**src/rtl/stopwatch_pkg.sv**
```systemverilog
// Shared types and constants for the stopwatch controller slice.
package stopwatch_pkg;

    localparam int unsigned BCD_WIDTH          = 24;
    localparam int unsigned DEBOUNCE_TICKS_DEF = 4;

    typedef enum logic [2:0] {
        S_IDLE  = 3'd0,
        S_RUN   = 3'd1,
        S_LAP   = 3'd2,
        S_STOP  = 3'd3,
        S_CLEAR = 3'd4
    } sw_state_t;

    // CLEAR is transient and reports as IDLE on the status port
    function automatic logic [1:0] state_code(input sw_state_t s);
        return (s == S_CLEAR) ? 2'd0 : s[1:0];
    endfunction

endpackage

```
**src/rtl/btn_debounce.sv**
```systemverilog
// Two-flop synchronizer plus debouncer emitting one pulse per qualified press.
module btn_debounce
    import stopwatch_pkg::*;
#(
    parameter int unsigned TICKS = DEBOUNCE_TICKS_DEF
) (
    input  logic i_rtcclk,
    input  logic rst,
    input  logic btn,
    output logic pulse
);

    localparam int unsigned CW = $clog2(TICKS + 1);

    logic          sync1, sync2;
    logic [CW-1:0] cnt;
    logic          locked;

    always_ff @(posedge i_rtcclk or posedge rst) begin
        if (rst) begin
            sync1 <= 1'b0;
            sync2 <= 1'b0;
        end else begin
            sync1 <= btn;
            sync2 <= sync1;
        end
    end

    // locked: a press has fired; wait for TICKS stable-low cycles before re-arming
    always_ff @(posedge i_rtcclk or posedge rst) begin
        if (rst) begin
            cnt    <= '0;
            locked <= 1'b0;
            pulse  <= 1'b0;
        end else begin
            pulse <= 1'b0;
            if (sync2 != locked) begin
                if (cnt == CW'(TICKS - 1)) begin
                    cnt    <= '0;
                    locked <= ~locked;
                    pulse  <= ~locked;
                end else begin
                    cnt <= cnt + CW'(1);
                end
            end else begin
                cnt <= '0;
            end
        end
    end

endmodule

```
**src/rtl/stopwatch_ctrl.sv**
```systemverilog
// Stopwatch control FSM: debounced buttons drive run/lap/stop/clear and the display mux.
module stopwatch_ctrl
    import stopwatch_pkg::*;
#(
    parameter int unsigned DEBOUNCE_TICKS = DEBOUNCE_TICKS_DEF
) (
    input  logic                 i_rtcclk,
    input  logic                 rst,
    input  logic                 i_btn_startstop,
    input  logic                 i_btn_lap,
    input  logic                 i_btn_clear,
    input  logic [BCD_WIDTH-1:0] i_count,
    output logic                 o_countenb,
    output logic                 o_latchcount,
    output logic                 o_countinit,
    output logic [BCD_WIDTH-1:0] o_display,
    output logic                 o_lapfreeze,
    output logic [1:0]           o_state
);

    logic                 ss_p, lap_p, clr_p;
    sw_state_t            state_q, state_d;
    logic                 capture;
    logic [BCD_WIDTH-1:0] lap_q;

    btn_debounce #(.TICKS(DEBOUNCE_TICKS)) u_db_ss (
        .i_rtcclk(i_rtcclk), .rst(rst), .btn(i_btn_startstop), .pulse(ss_p));
    btn_debounce #(.TICKS(DEBOUNCE_TICKS)) u_db_lap (
        .i_rtcclk(i_rtcclk), .rst(rst), .btn(i_btn_lap), .pulse(lap_p));
    btn_debounce #(.TICKS(DEBOUNCE_TICKS)) u_db_clr (
        .i_rtcclk(i_rtcclk), .rst(rst), .btn(i_btn_clear), .pulse(clr_p));

    always_ff @(posedge i_rtcclk or posedge rst) begin
        if (rst) begin
            state_q <= S_IDLE;
            lap_q   <= '0;
        end else begin
            state_q <= state_d;
            if (capture) lap_q <= i_count;
        end
    end

    // Priority startstop > lap > clear: a lap pulse masks clear even where lap itself is ignored
    always_comb begin
        state_d = state_q;
        capture = 1'b0;
        unique case (state_q)
            S_IDLE: begin
                if (ss_p)                state_d = S_RUN;
                else if (!lap_p && clr_p) state_d = S_CLEAR;
            end
            S_RUN: begin
                if (ss_p) state_d = S_STOP;
                else if (lap_p) begin
                    state_d = S_LAP;
                    capture = 1'b1;
                end
            end
            S_LAP: begin
                if (ss_p)       state_d = S_STOP;
                else if (lap_p) state_d = S_RUN;
            end
            S_STOP: begin
                if (ss_p)                state_d = S_RUN;
                else if (!lap_p && clr_p) state_d = S_CLEAR;
            end
            S_CLEAR: state_d = S_IDLE;
            default: state_d = S_IDLE;
        endcase
    end

    always_comb begin
        o_countenb   = (state_q == S_RUN) || (state_q == S_LAP);
        o_latchcount = o_countenb;
        o_countinit  = (state_q == S_CLEAR);
        o_lapfreeze  = (state_q == S_LAP);
        o_display    = o_lapfreeze ? lap_q : i_count;
        o_state      = state_code(state_q);
    end

endmodule

```
**config.mk**
```make
export PLATFORM = ihp-sg13g2
export DESIGN_NAME = stopwatch_ctrl
export DESIGN_NICKNAME = d
export VERILOG_FILES = /design/src/rtl/stopwatch_pkg.sv /design/src/rtl/btn_debounce.sv /design/src/rtl/stopwatch_ctrl.sv
export SDC_FILE = /design/constraint.sdc
export NUM_CORES = 1
export LEC_CHECK = 0
export ABC_AREA = 1
export BUFFER_PORTS_ARGS = -buffer_cell sg13g2_buf_2
export CAP_MARGIN = 20
export CORE_MARGIN = 22
export CORE_UTILIZATION = 57
export CTS_BUF_LIST = sg13g2_buf_16
export CTS_CLUSTER_DIAMETER = 60
export DETAILED_ROUTE_END_ITERATION = 12
export GPL_ROUTABILITY_DRIVEN = 0
export PLACE_DENSITY_LB_ADDON = 0.05
export SLEW_MARGIN = 20
export SYNTH_ARGS = -nofsm -noshare
export SYNTH_HDL_FRONTEND = slang
export SYNTH_SLANG_ARGS = --single-unit
```
**constraint.sdc**
```tcl
create_clock -name i_rtcclk -period 2.85 [get_ports i_rtcclk]
set_input_delay 0.285 -clock i_rtcclk [delete_from_list [all_inputs] [get_ports i_rtcclk]]
set_output_delay 0.285 -clock i_rtcclk [all_outputs]
set_load 0.005 [all_outputs]
```
==> results.json <==
{
  "drv_fanout": 0,
  "cts_tree": "built",
  "total_leakage_power_nw": 142,
  "max_stage_delay_ns": 0.21,
  "firstDrtPassIters": 4,
  "fin_setup_tns_ns": 0,
  "die_area_um2": 16200,
  "htree_levels": 3,
  "top_usage_layer": "Metal2",
  "power_density_nw_per_um2": 423,
  "grtUsagemetal4": 0,
  "die_width_um": 127,
  "final_cell_mix": "nand2_1, buf_2, dfrbpq_1",
  "syn_nets": 278,
  "vias": 1696,
  "setup_ws_ns": 1.23,
  "maxSlewHeadroom": 0.914,
  "metal2_usage": 0.158,
  "worst-setup-path-type": "flop to primary output",
  "syn-instance-count": 249,
  "critPathSlowestCell": "dfrbpq_1",
  "holdCritPathClass": "flop to flop",
  "pin_count": 59,
  "grt_overflow": 0,
  "cp.arrival_ns": 1.33,
  "cts_hold_buf": 0,
  "ys_types": 18,
  "grt_pass1_wl_mm": 10.3,
  "cp_top_family": "buffers and inverters",
  "fillers": 298,
  "io_buffers": 58,
  "insertedDiodeCount": 0,
  "peakVddDrop_mv": 4.92,
  "netlist_area_um2": 3960,
  "worstSetupEndpointType": "primary output",
  "status": "completed",
  "drt_iter0_markers": 52,
  "path_buf_inv": 5,
  "clock_path_buffers": 2,
  "crit_top_cell": "buf_1",
  "gr-usage-metal3": 0.0840,
  "cp_max_fo": 7,
  "clock_latency_ns": 0.16,
  "well_tap_count": 0,
  "ys_seq_area_frac": 0.594,
  "grt_max_degree": 9,
  "die_y_um": 127,
  "route.detailed.drc": 0,
  "critPathLaunchType": "flop",
  "antenna_found_initial": 0,
  "avgViaCountPerCell": 5.22,
  "syn_to_final_growth_pct": 24.1,
  "skew_ns": 0.00118,
  "worstMarginPinSlew_ns": 0.216,
  "fin_nets": 356,
  "fin_crit_sh": 0.568,
  "setup_viol": 0,
  "antenna_left": 0,
  "worstPathCellList": "inv_2 -> nor3_2 -> buf_1 -> buf_1 -> buf_1 -> nand2_1 -> o21ai_1 -> buf_2",
  "cts_buffers": 9,
  "fin_crit_ns": 1.62,
  "grt_use_total": 0.0583,
  "postCtsSetupRepairBufs": 0,
  "cts_resized": 0,
  "drive_gt1_frac": 0.218,
  "final-hold-violation-count": 0,
  "dp_hpwl_mm": 5.30,
  "finalMaxSlewViolations": 0,
  "max_clock_freq_mhz": 618,
  "maxCapViolCount": 0,
  "clock_sinks": 48,
  "ys_ff_latch": 48,
  "ys_warn_count": 1,
  "grt_setup_unrepaired": "no",
  "coreArea_um2": 6590,
  "row_count": 21,
  "wl_per_cell_um": 20.5,
  "start_util": 0.600,
  "required_ns": 2.57,
  "cts_root_buffer": "buf_16",
  "grt_pass1_vias": 1716,
  "finalWirelength_mm": 6.67,
  "synth.avg_cell_area_um2": 15.9,
  "preCtsSetupSlack_ns": 1.40,
  "path_clk_slew_ns": 0.02
}
-- synth_stat cells, drive strengths merged --
master | n | area (µm²)
nor3 | 5 | 52.6
buf | 12 | 134
nand3 | 4 | 36.3
nor2 | 25 | 181
inv | 37 | 205
dfrbpq | 48 | 2350
xor2 | 3 | 43.5
nand2b | 1 | 9.07
nand2 | 59 | 432
a21oi | 8 | 72.6
and3 | 3 | 38.1
o21ai | 44 | 399
-- layer usage --
| layer | routed length [µm] | up-vias |
|---|---|---|
| Metal1 | - | 972 |
| Metal2 | 4050 | 709 |
| Metal4 | 59 | 0 |
| Metal5 | 0 | - |
| Metal3 | 2570 | 15 |
-- cells by family (layout without fill, tap and decap cells) --
logic type	count (synthesis)	after routing	share of synthesized area
AO/OA/AOI/OAI	52	52	0.119
buffers and inverters	49	125	0.0858
flip-flops	48	48	0.594
XOR/XNOR	3	3	0.0110
AND/OR/NAND/NOR	97	97	0.189
-- through the flow --
stage	hold WS [ns]	power, mW	util	area [µm²]	std cells
after CTS	0.196	2.09	0.745	4910	325
after detailed placement	0.187	1.44	0.683	4500	316
after global placement	0.184	1.43	0.683	4500	316
after floorplan	0.184	1.34	-	3960	249
final	0.194	2.08	0.745	4910	325
after global routing	0.197	2.15	0.745	4910	325
-- sequential cells by signal, summed over array words and instances (netlist names) --
register,cells
lap_q,24
state_q,3
u_db_clr.cnt,3
u_db_lap.cnt,3
u_db_ss.cnt,3
u_db_clr.locked,1
u_db_clr.pulse,1
u_db_clr.sync1,1
u_db_clr.sync2,1
u_db_lap.locked,1
u_db_lap.pulse,1
u_db_lap.sync1,1
u_db_lap.sync2,1
u_db_ss.locked,1
u_db_ss.pulse,1
u_db_ss.sync1,1
u_db_ss.sync2,1
-- cell type report --
class,instances,area [µm²],share of cell area
Sequential cell,48,2350,0.479
Multi-Input combinational cell,152,1260,0.258
Timing Repair Buffer,79,679,0.138
Clock buffer,9,408,0.0832
Inverter,37,205,0.0418
-- report_power, final --
| part | switching [mW] | internal (mW) |
|---|---|---|
| logic | 0.140 | 0.111 |
| registers | 0.0607 | 1.12 |
| clock network | 0.183 | 0.458 |
| total | 0.383 | 1.69 |
-- path summary, 6_finish.rpt --
check / start / end / slack, ns / cells after the start
max reg2reg: state_q[0] / lap_q[10] / 1.42 / 7
min: u_db_lap.sync1 / u_db_lap.sync2 / 0.19 / 0
min reg2reg: u_db_lap.sync1 / u_db_lap.sync2 / 0.19 / 0
max: state_q[1] / o_display[10] / 1.23 / 8
max in group asynchronous: rst / lap_q[23] / 1.92 / 4
min in group asynchronous: rst / u_db_ss.cnt[0] / 0.41 / 2
Note: power is estimated with default switching activity, not from simulation.
